File: src/rtl/barrel_shift_pipe.sv
// Pipelined barrel shifter: one registered stage per shift-amount bit, with a
// single global advance enable driving valid/ready flow control.
module barrel_shift_pipe #(
    parameter int unsigned WIDTH = 8,
    localparam int unsigned SHAMT_W = $clog2(WIDTH)
) (
    input  logic               clk,
    input  logic               rst,
    input  logic               in_valid,
    output logic               in_ready,
    input  logic [WIDTH-1:0]   in_data,
    input  logic [SHAMT_W-1:0] in_shamt,
    input  logic [2:0]         in_mode,
    output logic               out_valid,
    input  logic               out_ready,
    output logic [WIDTH-1:0]   out_data,
    output logic               out_zero
);

    localparam logic [2:0] ModeSll = 3'b000;
    localparam logic [2:0] ModeSrl = 3'b001;
    localparam logic [2:0] ModeSra = 3'b010;
    localparam logic [2:0] ModeRol = 3'b011;
    localparam logic [2:0] ModeRor = 3'b100;

    function automatic logic [WIDTH-1:0] step_shift(input logic [WIDTH-1:0] d,
                                                    input logic [2:0]       m,
                                                    input logic             en,
                                                    input int unsigned      amt);
        step_shift = d;
        if (en) begin
            case (m)
                ModeSll: step_shift = d << amt;
                ModeSrl: step_shift = d >> amt;
                ModeSra: step_shift = $signed(d) >>> amt;
                ModeRol: step_shift = (d << amt) | (d >> (WIDTH - amt));
                ModeRor: step_shift = (d >> amt) | (d << (WIDTH - amt));
                default: step_shift = d;
            endcase
        end
    endfunction

    logic                              adv;
    logic [SHAMT_W-1:0]                vld_q, vld_d;
    logic [SHAMT_W-1:0][WIDTH-1:0]     data_q, data_d;
    logic [SHAMT_W-1:0][2:0]           mode_q, mode_d;
    // rem_q[k] holds the shift amount already shifted right by k+1: bit 0 feeds stage k+1.
    logic [SHAMT_W-1:0][SHAMT_W-1:0]   rem_q, rem_d;
    logic                              zero_q, zero_d;

    assign adv      = !out_valid | out_ready;
    assign in_ready = adv;

    for (genvar k = 0; k < SHAMT_W; k++) begin : g_stage
        logic               src_vld;
        logic [WIDTH-1:0]   src_data;
        logic [2:0]         src_mode;
        logic [SHAMT_W-1:0] src_rem;

        if (k == 0) begin : g_first
            assign src_vld  = in_valid & adv;
            assign src_data = in_data;
            assign src_mode = in_mode;
            assign src_rem  = in_shamt;
        end else begin : g_next
            assign src_vld  = vld_q[k-1];
            assign src_data = data_q[k-1];
            assign src_mode = mode_q[k-1];
            assign src_rem  = rem_q[k-1];
        end

        assign vld_d[k]  = src_vld;
        assign data_d[k] = step_shift(src_data, src_mode, src_rem[0], 32'd1 << k);
        assign mode_d[k] = src_mode;
        assign rem_d[k]  = src_rem >> 1;
    end

    assign zero_d = (data_d[SHAMT_W-1] == '0);

    always_ff @(posedge clk) begin
        if (rst) begin
            vld_q  <= '0;
            data_q <= '0;
            mode_q <= '0;
            rem_q  <= '0;
            zero_q <= 1'b0;
        end else if (adv) begin
            vld_q  <= vld_d;
            data_q <= data_d;
            mode_q <= mode_d;
            rem_q  <= rem_d;
            zero_q <= zero_d;
        end
    end

    assign out_valid = vld_q[SHAMT_W-1];
    assign out_data  = data_q[SHAMT_W-1];
    assign out_zero  = zero_q;

    // The last stage's mode and remaining amount have no consumer.
    logic unused_tail;
    assign unused_tail = ^{mode_q[SHAMT_W-1], rem_q[SHAMT_W-1]};

endmodule
File: config.mk
export PLATFORM = ihp-sg13g2
export DESIGN_NAME = barrel_shift_pipe
export DESIGN_NICKNAME = d
export VERILOG_FILES = /design/src/rtl/barrel_shift_pipe.sv
export SDC_FILE = /design/constraint.sdc
export NUM_CORES = 1
export LEC_CHECK = 0
export BUFFER_PORTS_ARGS = -buffer_cell sg13g2_buf_2
export CAP_MARGIN = 30
export CORE_MARGIN = 24
export CORE_UTILIZATION = 53
export DETAILED_ROUTE_END_ITERATION = 6
export GPL_ROUTABILITY_DRIVEN = 0
export HOLD_SLACK_MARGIN = 0.12
export PLACE_DENSITY = 0.78
export SYNTH_ARGS = -nofsm -noshare
export SYNTH_HDL_FRONTEND = slang
export SYNTH_SLANG_ARGS = --single-unit
File: constraint.sdc
create_clock -name clk -period 1.2 [get_ports clk]
set_input_delay 0.12 -clock clk [delete_from_list [all_inputs] [get_ports clk]]
set_output_delay 0.12 -clock clk [all_outputs]
set_load 0.1 [all_outputs]
==> Word level (Yosys, flattened, before mapping) <==
Index checks and enable logic that the tools add are counted.
{ "classes": {"n_eq_ne": 12, "n_bitwise": 7, "n_reduce_logical": 6, "n_mux": 6} }
{ "op_table": {"columns": ["operator", "count"], "rows": [
  ["one-hot mux 8 bit (5 select lines)", 2],
  ["one-hot mux 8 bit (4 select lines)", 1],
  ["2-to-1 mux 8 bit", 3],
  ["== test 3 x 2 -> 1 bit (second input constant)", 6],
  ["== test 3 x 1 -> 1 bit (second input constant)", 3],
  ["== test 3 bit (second input constant)", 3],
  ["zero test 3 bit", 3],
  ["zero test 8 bit", 1],
  ["bitwise OR 4 x 8 -> 8 bit", 1],
  ["bitwise OR 6 x 8 -> 8 bit", 1],
  ["bitwise OR 7 x 8 -> 8 bit", 1],
  ["bitwise OR 8 x 1 -> 8 bit", 1],
  ["bitwise OR 8 x 2 -> 8 bit", 1],
  ["OR reduction 2 bit", 1],
  ["bitwise AND 1 bit", 1],
  ["zero test 1 bit", 1],
  ["bitwise OR 1 bit", 1]
]} }
{ "totals": {"register_bits": 37} }

==> Longest topological paths before layout <==
Gate-level depths: netlist of the first run.
{ "logic_depth": {"depth_word": 5, "depth_mapped": 8} }

==> Least setup slack after synthesis of the first run <==
No wires, ideal clock.
{ "synth_timing": {"path_kind": "reg-to-reg", "startpoint": "register vld_q[2]", "endpoint": "register mode_q (netlist bit g_stage[1].src_mode[2])", "setup_time_ns": 0.126, "stages_incl_launch_ff": 7, "path_slack_ns": -0.231, "t_arrival_ns": 1.304, "path_buffers": 2, "period_less_slack_ns": 1.431, "cell_sequence": "dfrbpq_1 > nor2b_1 > buf_1 > inv_1 > buf_1 > nand2_1 > a21oi_1"} }
{ "synth_via": {"elab_chain_len": 2} }
{ "synth_rtl": {"columns": ["element", "line_no", "source"], "rows": [
  ["start: declaration", "44", "logic [SHAMT_W-1:0] vld_q, vld_d;"],
  ["start signal: assignment", "88", "vld_q <= vld_d;"],
  ["zero test 1 bit", "51", "assign adv = !out_valid | out_ready;"],
  ["bitwise OR 1 bit", "51", null],
  ["via in_ready", "10", "output logic in_ready,"],
  ["end signal: assignment", "90", "mode_q <= mode_d;"],
  ["end: declaration", "46", "logic [SHAMT_W-1:0][2:0] mode_q, mode_d;"]
]} }
The timed path passes the listed nets, and every way through them passes these cells.
A chain may end at the register's enable or synchronous reset.

==> Final worst setup path of the first run <==
{ "layout_timing": {"startpoint": "input port in_mode[2]", "endpoint": "register data_q (netlist bit g_stage[1].src_data[3])"} }
{ "layout_via": {"elab_chain_len": 3} }
{ "layout_rtl": {"columns": ["element", "line_no", "source"], "rows": [
  ["start: declaration", "13", "input logic [2:0] in_mode,"],
  ["== test 3 bit, or another cell as far along", "32", "case (m)"],
  ["one-hot mux 8 bit (5 select lines) (*)", "32", null],
  ["2-to-1 mux 8 bit (*)", "31", "if (en) begin"],
  ["end signal: assignment", "89", "data_q <= data_d;"],
  ["end: declaration", "45", "logic [SHAMT_W-1:0][WIDTH-1:0] data_q, data_d;"]
]} }
Mark *: on every way between the ends. The rest lies on a longest branch, timed or not.

==> impl_metrics.env, run 1 <==
export IMPL_yosys_warnings=1
export IMPL_dpl_instance_area_um2=4910
export IMPL_use_metal3_pct=8.315
export IMPL_crit_type="in -> reg"
export IMPL_ys_types=26
export IMPL_fin_setup_tns_ps=0
export IMPL_die_h_um=137.8
export IMPL_fin_crit_sh_pct=99.15
export IMPL_syn_cell_area_um2=4278
export IMPL_fin_skew_ps=4.610
export IMPL_cts_tree="done"
export IMPL_maxCapViolCount=0
export IMPL_critPathArrivalTime_ps=1280
export IMPL_metal2_usage_pct=15.82
export IMPL_r2r_end="out_zero$_SDFFE_PP0P_"
export IMPL_nWellTaps=0
export IMPL_antenna_cells=0
export IMPL_routedWlPerCell_um=19.94
export IMPL_numCtsBuffers=9
export IMPL_startpoint="in_mode[2]"
export IMPL_drt_iter0_drc=145
export IMPL_hold_worst_slack_ps=135.1
export IMPL_ys_top_cells_by_area="dfrbpq_1 (42%), a21oi_1 (8.1%), a221oi_1 (7.8%)"
export IMPL_dieWidth_um=137.8
export IMPL_clock_latency_ps=230
export IMPL_cp_end_kind="flip-flop"
export IMPL_critPathMaxFanout=8
export IMPL_die_area_um2=19000
export IMPL_globalRouteTotalUtil_pct=5.823
export IMPL_synth_avg_cell_area_um2=14.41
export IMPL_busiest_layer="Metal2"
export IMPL_crit_path_top_delay_cell="dlygate4sd3_1"
export IMPL_cts_max_level=3
export IMPL_core_region_area_um2=7804
export IMPL_fin_crit_ps=1190
export IMPL_vias=2359
export IMPL_grt_max_degree=9
export IMPL_dp_slack_ps=52.17
export IMPL_status="finished, final reports clean"
export IMPL_start_util_pct=54.82
export IMPL_power_density_nw_per_um2=533.1
export IMPL_metal4_usage_pct=0.07215
export IMPL_setup_viol=0
export IMPL_crit_path_end="g_stage[1].src_data[3]$_SDFFE_PP0P_"
export IMPL_fin_area_um2=5251
export IMPL_port_buffer_count=28
export IMPL_max_stage_delay_ps=350
export IMPL_rr_startpoint="g_stage[2].src_mode[0]$_SDFFE_PP0P_"
export IMPL_r2r_cells=6
export IMPL_nets=423
export IMPL_maxSlewViolCount=0
export IMPL_ys_seq_elements=37
export IMPL_clockBufferDepth=2
export IMPL_drv_fanout=0
export IMPL_hold_viol_final=0
export IMPL_hp_class="in -> reg"
export IMPL_vdd_drop_max_mv=13.40
export IMPL_viasPerCell=5.810
export IMPL_hpwl_mm=6.286
export IMPL_power_leakage_nw=180.4
export IMPL_clkSlewWorstSetupHoldPaths_ps=40
export IMPL_firstDrtPassIters=4
export IMPL_drive_above_1_share_pct=13.55
export IMPL_antenna_left=0
export IMPL_fmax_mhz=840.5
export IMPL_total_power_mw=2.799
export IMPL_clock_sinks=37
export IMPL_drc=0
export IMPL_start_kind="input pin"
export IMPL_synth_top_area_share_pct=42.37
export IMPL_synthTopCellsByCount="nand2_1 (44), a21oi_1 (38), dfrbpq_1 (37)"
export IMPL_grt_pass1_wl_mm=13.06
export IMPL_synth_flop_cell="dfrbpq_1"
export IMPL_first_global_vias=2254
export IMPL_yosysTopAreaCell="dfrbpq_1"
export IMPL_grt_overflow_total=0
export IMPL_io_pins=29
export IMPL_yosysMostFrequentCell="nand2_1"
export IMPL_antenna_found_initial=0
export IMPL_cts_root_buf="buf_4"
export IMPL_worst_slack_ps=10.23
export IMPL_rows=23
export IMPL_crit_required_ps=1290
export IMPL_area_growth_pct=22.73
export IMPL_drt_total_wl_mm=8.095
export IMPL_max_slew_margin_pct=91.25
export IMPL_ff2ff_setup_slack_ps=90
export IMPL_nFillCells=418
export IMPL_worst_pin_slew_ps=219.3
export IMPL_yosysSeqAreaShare_pct=42.37
export IMPL_syn_inst=297
export IMPL_cp_cell_sequence="dlygate4sd3_1 -> buf_2 -> inv_1 -> nor2_2 -> buf_1 -> a22oi_1 -> nand2b_1 -> a221oi_1"
[metrics by stage]
stage / util [%] / instances
4_1_cts: 66.05 / 399
3_5_place_dp: 62.92 / 381
3_3_place_gp: 62.92 / 381
5_1_grt: 67.29 / 406
2_1_floorplan: - / 333
6_report: 67.29 / 406
[worst min path at each step]
stage / startpoint / end / slack (ps) / cells past startpoint
floorplan: in_mode[0] / g_stage[1].src_mode[0]$_SDFFE_PP0P_ / 230 / 2
global placement: vld_q[1]$_SDFFE_PP0P_ / vld_q[2]$_SDFFE_PP0P_ / 280 / 2
detailed placement: vld_q[1]$_SDFFE_PP0P_ / vld_q[2]$_SDFFE_PP0P_ / 280 / 2
CTS: in_data[0] / g_stage[1].src_data[0]$_SDFFE_PP0P_ / 120 / 3
global route: in_data[0] / g_stage[1].src_data[0]$_SDFFE_PP0P_ / 130 / 3
finish: in_data[0] / g_stage[1].src_data[0]$_SDFFE_PP0P_ / 140 / 3
[where the power goes]
| part | switching, mW | internal [mW] |
|---|---|---|
| combinational | 0.254 | 0.176 |
| clock | 0.284 | 0.282 |
| sequential | 0.0443 | 1.76 |
[kinds of logic after synthesis]
kind of cell	count (synthesis)	synth area share, %
AO/OA/AOI/OAI	99	24.71
XOR/XNOR	3	1.018
flip-flops	37	42.37
multiplexers	6	2.545
AND/OR/NAND/NOR	108	21.29
other	1	0.1697
buffers and inverters	43	7.889
[layout make-up]
cell class | count | area (um2) | share of cell area, %
timing repair buffer | 82 | 767.5 | 14.62
clock inverter | 3 | 16.33 | 0.3110
multi-input combinational | 216 | 2128 | 40.53
sequential | 37 | 1818 | 34.62
clock buffer | 9 | 130.6 | 2.488
tie | 37 | 268.5 | 5.114
inverter | 22 | 121.6 | 2.315
[flip-flops by register name, summed over array words and instances (netlist names)]
name              cells
g_stage.src_data     16
g_stage.src_rem       3
out_zero              1
vld_q                 3
g_stage.src_mode      6
out_data              8
[cells in the final DEF, fill, tap and decap left out, types with 8 or more instances in the layout]
cell	n
a21oi_1	38
a221oi_1	23
a22oi_1	15
buf_1	37
buf_2	33
buf_4	13
dfrbpq_1	34
inv_1	24
nand2_1	44
nand2b_1	15
nand3b_1	8
nor2_1	13
o21ai_1	21
tiehi	37
[critical path: cells and delay by family]
family | cells | cell delay (ps)
buffers and inverters | 4 | 680
and+or+nand+nor | 2 | 280
AOI/OAI and AO/OA | 2 | 190
[repair_timing]
| item | in CTS | in global routing |
|---|---|---|
| gates resized for setup | 0 | 13 |
| endpoints found under the hold margin | 6 | 0 |
| endpoints found under the setup margin | 0 | 8 |
| setup buffers | 0 | 7 |
| hold buffers | 6 | 0 |
[routing by layer]
| layer | part of all wire [%] | up-vias | wire, um |
|---|---|---|---|
| Metal5 | 0 | - | 0 |
| Metal4 | 3.6 | 0 | 292 |
| Metal3 | 40 | 56 | 3242 |
| Metal2 | 56 | 1043 | 4560 |
| Metal1 | - | 1260 | - |
(Power assumes the default switching activity.)
==> run 2: changes to the inputs <==
Settings changed: CTS_BUF_LIST from default to sg13g2_buf_16, SKIP_LAST_GASP from default to 1.
==> impl_metrics.env, run 2 (synthesized netlist as in run 1, its figures left out) <==
export IMPL_drt_iter0_drc=159
export IMPL_cp_end_kind="flip-flop"
export IMPL_max_stage_delay_ps=180
export IMPL_first_global_vias=2244
export IMPL_antenna_found_initial=0
export IMPL_rsz0062_at_grt="true"
export IMPL_status="finished, final reports clean"
export IMPL_total_power_mw=3.730
export IMPL_final_common_cell="nand2_1"
export IMPL_cts_root_buf="buf_16"
export IMPL_maxCapViolCount=0
export IMPL_vias=2341
export IMPL_dpl_cell_count=381
export IMPL_fin_crit_ps=1127
export IMPL_hold_worst_slack_ps=139.7
export IMPL_viasPerCell=5.897
export IMPL_power_leakage_nw=176.8
export IMPL_io_pins=29
export IMPL_ctsHoldBuffers=0
export IMPL_holdPathEnd="vld_q[0]$_SDFFE_PP0P_"
export IMPL_largest_reg_flops=16
export IMPL_hp_class="in -> reg"
export IMPL_hp_start="in_valid"
export IMPL_clock_latency_ps=160
export IMPL_die_h_um=137.8
export IMPL_clkSlewWorstSetupHoldPaths_ps=20
export IMPL_clockBufferDepth=2
export IMPL_critPathArrivalTime_ps=1160
export IMPL_globalRouteTotalUtil_pct=5.881
export IMPL_power_density_nw_per_um2=693.8
export IMPL_instances_no_fill=397
export IMPL_numCtsBuffers=9
export IMPL_maxSlewViolCount=0
export IMPL_nWellTaps=0
export IMPL_setup_viol=0
export IMPL_r2r_cells=8
export IMPL_hpwl_mm=6.286
export IMPL_grt_pass1_wl_mm=13.13
export IMPL_dr_wl_metal4_um=305
export IMPL_crit_path_top_delay_cell="dfrbpq_1"
export IMPL_rows=23
export IMPL_core_region_area_um2=7804
export IMPL_cts_tree="done"
export IMPL_start_kind="flip-flop"
export IMPL_grt_overflow_total=0
export IMPL_fin_crit_sh_pct=93.93
export IMPL_antenna_cells=0
export IMPL_drive_above_1_share_pct=13.10
export IMPL_rr_startpoint="g_stage[2].src_rem[0]$_SDFFE_PP0P_"
export IMPL_drt_total_wl_mm=7.975
export IMPL_grt_max_degree=9
export IMPL_layout_common_cells="nand2_1 (44), a21oi_1 (38), tiehi (37)"
export IMPL_dpl_instance_area_um2=4910
export IMPL_r2r_end="out_data[7]$_SDFFE_PP0P_"
export IMPL_ff2ff_setup_slack_ps=70
export IMPL_drv_fanout=0
export IMPL_crit_type="reg -> reg"
export IMPL_vdd_drop_max_mv=5.093
export IMPL_routedLengthmetal2_mm=4.454
export IMPL_nets=414
export IMPL_fin_skew_ps=2.052
export IMPL_cts_max_level=3
export IMPL_worst_pin_slew_ps=220.2
export IMPL_antenna_left=0
export IMPL_fmax_mhz=887.2
export IMPL_dieWidth_um=137.8
export IMPL_crit_top_cell="buf_1"
export IMPL_cp_cell_sequence="buf_1 -> buf_1 -> nand3b_1 -> a21oi_1 -> a221oi_1 -> buf_1 -> o21ai_1 -> nor2b_1"
export IMPL_max_slew_margin_pct=91.22
export IMPL_die_area_um2=19000
export IMPL_crit_required_ps=1230
export IMPL_fin_area_um2=5376
export IMPL_clock_sinks=37
export IMPL_firstDrtPassIters=4
export IMPL_wl_metal3_mm=3.215
export IMPL_start_util_pct=54.82
export IMPL_drc=0
export IMPL_area_growth_pct=25.66
export IMPL_hold_viol_final=0
export IMPL_whs_path_depth=3
export IMPL_critPathMaxFanout=6
export IMPL_routedWlPerCell_um=20.09
export IMPL_port_buffer_count=28
export IMPL_fin_setup_tns_ps=0
==> run 2: changes by cell type in the layout (fill, tap and decap cells not counted) <==
cell,delta
inv_2,-1
buf_16,+9
inv_1,+1
buf_2,+1
buf_8,-2
dlygate4sd3_1,-4
nor2_2,-1
buf_1,-2
dlygate4sd2_1,-2
buf_4,-9
nor2_1,+1
==> run 2: metrics by stage <==
stage	utilization (%)	setup slack (ps)
CTS	68.36	45.54
floorplan	-	84.51
finish	68.89	72.89
global placement	62.92	94.71
detailed placement	62.92	52.17
global route	68.89	-4.675
==> run 2: worst max-delay path by stage <==
stage	depth (start not counted)	from	to
floorplan	6	vld_q[2]$_SDFFE_PP0P_	g_stage[1].src_mode[2]$_SDFFE_PP0P_
global placement	7	g_stage[2].src_mode[2]$_SDFFE_PP0P_	out_zero$_SDFFE_PP0P_
detailed placement	7	g_stage[2].src_mode[1]$_SDFFE_PP0P_	out_zero$_SDFFE_PP0P_
CTS	7	g_stage[2].src_mode[1]$_SDFFE_PP0P_	out_zero$_SDFFE_PP0P_
global route	8	g_stage[2].src_rem[0]$_SDFFE_PP0P_	out_data[7]$_SDFFE_PP0P_
finish	8	g_stage[2].src_rem[0]$_SDFFE_PP0P_	out_data[7]$_SDFFE_PP0P_
==> run 2: worst max-delay path: cells and delay by family, from the launching register on <==
| kind | cells | cell delay, ps |
|---|---|---|
| buf+inv | 3 | 380 |
| compound gates | 3 | 240 |
| simple gates | 2 | 210 |
| flops | 1 | 180 |
==> run 2: power by group <==
group	switching (mW)	total [mW]	internal [mW]
Combinational	0.250	0.410	0.160
Sequential	0.0449	1.81	1.77
Clock	0.413	1.51	1.09
==> run 2: what timing repair did <==
item,in CTS,in global routing
setup buffers,0,4
resized for setup,0,4
endpoints found under the setup margin,0,1
==> run 2: area by class of cell <==
| type | count | area, um2 |
|---|---|---|
| clock buffer | 9 | 408.2 |
| clock inverter | 3 | 16.33 |
| fill | 411 | 2428 |
| inverter | 22 | 119.8 |
| multi-input combinational | 216 | 2125 |
| sequential | 37 | 1818 |
| tie | 37 | 268.5 |
| timing repair buffer | 73 | 620.5 |
==> run 2: metal layers <==
layer   GRT usage (%)  vias to the layer above  share of wire (%)
Metal2          16.07                     1037                 56
Metal3          8.333                       62                 40
Metal1              -                     1242                  -
Metal4        0.07215                        0                3.8
Metal5              0                        -                  0
==> run 3: changes to the inputs <==
--- a/config.mk
+++ b/config.mk
@@ -8,11 +8,13 @@
 export BUFFER_PORTS_ARGS = -buffer_cell sg13g2_buf_2
 export CAP_MARGIN = 30
+export CELL_PAD_IN_SITES_DETAIL_PLACEMENT = 1
+export CELL_PAD_IN_SITES_GLOBAL_PLACEMENT = 1
 export CORE_MARGIN = 24
-export CORE_UTILIZATION = 53
+export CORE_UTILIZATION = 42
 export CTS_BUF_LIST = sg13g2_buf_16
 export DETAILED_ROUTE_END_ITERATION = 6
 export GPL_ROUTABILITY_DRIVEN = 0
 export HOLD_SLACK_MARGIN = 0.12
-export PLACE_DENSITY = 0.78
+export PLACE_DENSITY_LB_ADDON = 0.1
 export SKIP_LAST_GASP = 1
 export SYNTH_ARGS = -nofsm -noshare
==> constraint.sdc (replaced) <==
create_clock -name clk -period 1.2 [get_ports clk]
set_input_delay 0.06 -clock clk [delete_from_list [all_inputs] [get_ports clk]]
set_output_delay 0.06 -clock clk [all_outputs]
set_load 0.1 [all_outputs]
==> impl_metrics.env, run 3 (synthesized netlist as in run 1, its figures left out) <==
export IMPL_status="finished, final reports clean"
export IMPL_crit_path_top_delay_cell="dfrbpq_1"
export IMPL_dieWidth_um=148.9
export IMPL_seqPwrFrac_pct=48.0
export IMPL_p_comb_share_pct=11.7
export IMPL_vdd_drop_max_mv=7.165
export IMPL_clockBufferDepth=2
export IMPL_crit_type="reg -> reg"
export IMPL_antenna_left=0
export IMPL_vias=2460
export IMPL_rows=26
export IMPL_swShare_pct=19.64
export IMPL_routedWlPerCell_um=24.34
export IMPL_clkSlewWorstSetupHoldPaths_ps=20
export IMPL_p_switching_uw=741.7
export IMPL_die_h_um=148.9
export IMPL_drt_iter0_drc=163
export IMPL_hold_worst_slack_ps=130.6
export IMPL_worst_pin_slew_ps=341.1
export IMPL_drv_fanout=0
export IMPL_maxSlewViolCount=0
export IMPL_layout_common_cells="nand2_1 (44), a21oi_1 (38), buf_1 (38)"
export IMPL_cts_max_level=3
export IMPL_first_global_vias=2586
export IMPL_globalRouteTotalUtil_pct=6.404
export IMPL_cts_tree="done"
export IMPL_fin_crit_sh_pct=96.47
export IMPL_nFillCells=719
export IMPL_critPathArrivalTime_ps=1200
export IMPL_clock_sinks=37
export IMPL_drc=0
export IMPL_fmax_mhz=863.8
export IMPL_antenna_cells=0
export IMPL_cp_end_kind="flip-flop"
export IMPL_internal_power_mw=3.035
export IMPL_start_kind="flip-flop"
export IMPL_core_region_area_um2=9907
export IMPL_grt_overflow_total=0
export IMPL_setup_viol=0
export IMPL_port_buffer_count=28
export IMPL_die_area_um2=22180
export IMPL_cp_cell_sequence="or2_1 -> a21o_1 -> a221oi_1 -> nand2_1 -> nor4_1 -> nand2b_1"
export IMPL_start_util_pct=43.19
export IMPL_clock_latency_ps=160
export IMPL_drt_total_wl_mm=9.856
export IMPL_fin_crit_ps=1158
export IMPL_hpwl_mm=7.690
export IMPL_dpl_instance_area_um2=4921
export IMPL_crit_required_ps=1240
export IMPL_critPathBufInv=0
export IMPL_hp_class="in -> reg"
export IMPL_max_stage_delay_ps=210
export IMPL_rsz0062_at_grt="true"
export IMPL_nWellTaps=0
export IMPL_total_power_mw=3.777
export IMPL_viasPerCell=6.074
export IMPL_power_density_nw_per_um2=689.8
export IMPL_max_slew_margin_pct=86.40
export IMPL_largest_reg_flops=16
export IMPL_drive_above_1_share_pct=13.09
export IMPL_power_leakage_nw=263.4
export IMPL_critPathMaxFanout=5
export IMPL_hold_viol_final=0
export IMPL_io_pins=29
export IMPL_area_growth_pct=27.99
export IMPL_maxCapViolCount=0
export IMPL_fin_area_um2=5476
export IMPL_grt_pass1_wl_mm=16.02
export IMPL_cp_top_family="simple AND/OR/NAND/NOR gates"
export IMPL_cts_root_buf="buf_16"
export IMPL_nets=422
export IMPL_antenna_found_initial=0
export IMPL_final_common_cell="nand2_1"
export IMPL_clkPwrFrac_pct=40.3
export IMPL_fin_skew_ps=2.963
export IMPL_numCtsBuffers=9
export IMPL_grt_max_degree=9
export IMPL_firstDrtPassIters=4
-- run 3: cell count changes in the layout (fill, tap and decap cells not counted), moves of 3 or more --
cell / previous run / this run
dlygate4sd3_1: 0 / 5
buf_4: 4 / 0
buf_1: 35 / 38
buf_2: 34 / 37
-- run 3: power by group through the flow --
stage	clock (mW)	sequential [mW]	combinational, mW
floorplan	0	1.87	0.236
global placement	0	1.82	0.409
detailed placement	0	1.82	0.418
CTS	1.55	1.81	0.431
global route	1.61	1.82	0.489
finish	1.52	1.81	0.442
-- run 3: cell type report --
| type | instances | area [um2] | area share (%) |
|---|---|---|---|
| Inverter | 22 | 119.8 | 2.187 |
| Multi-Input combinational cell | 216 | 2130 | 38.90 |
| Clock buffer | 9 | 408.2 | 7.455 |
| Tie cell | 37 | 268.5 | 4.904 |
| Timing Repair Buffer | 81 | 716.7 | 13.09 |
| Clock inverter | 3 | 16.33 | 0.2982 |
| Sequential cell | 37 | 1816 | 33.17 |
-- run 3: final timing paths --
| path | from | endpoint | slack (ps) | depth (start not counted) |
|---|---|---|---|---|
| min reg2reg | vld_q[0]$_SDFFE_PP0P_ | vld_q[0]$_SDFFE_PP0P_ | 290 | 2 |
| min | in_mode[1] | g_stage[1].src_mode[1]$_SDFFE_PP0P_ | 130 | 3 |
| max reg2reg | g_stage[2].src_mode[0]$_SDFFE_PP0P_ | out_zero$_SDFFE_PP0P_ | 40 | 6 |
| max | g_stage[2].src_mode[0]$_SDFFE_PP0P_ | out_zero$_SDFFE_PP0P_ | 40 | 6 |
-- run 3: worst reg2reg max path, stage by stage (launching register included) --
cell and delay (ps):
dfrbpq_1 210, or2_1 150, a21o_1 180, a221oi_1 200
nand2_1 80, nor4_1 110, nand2b_1 100
-- run 3: per-stage QoR --
stage          TNS [ps]  instances  util, %  worst slack [ps]
6_report              0        405    55.27             42.34
5_1_grt          -51.05        405    55.27            -43.99
4_1_cts               0        400    54.78             1.438
3_5_place_dp          0        383    49.67             15.72
3_3_place_gp          0        383    49.67             57.65
2_1_floorplan         0        333        -             84.51
-- run 3: routing by layer --
metal	vias to the layer above	track usage (%)	wire (um)
Metal1	1265	-	-
Metal4	0	0	403
Metal2	1140	17.66	5468
Metal3	55	8.970	3983
Metal5	-	0	0
-- run 3: repair_timing --
action                                 in CTS  in global routing
setup buffers                               0                  5
setup endpoints to repair                   0                  9
gates resized for setup                     0                  5
hold buffers                                5                  0
endpoints found under the hold margin       6                  0
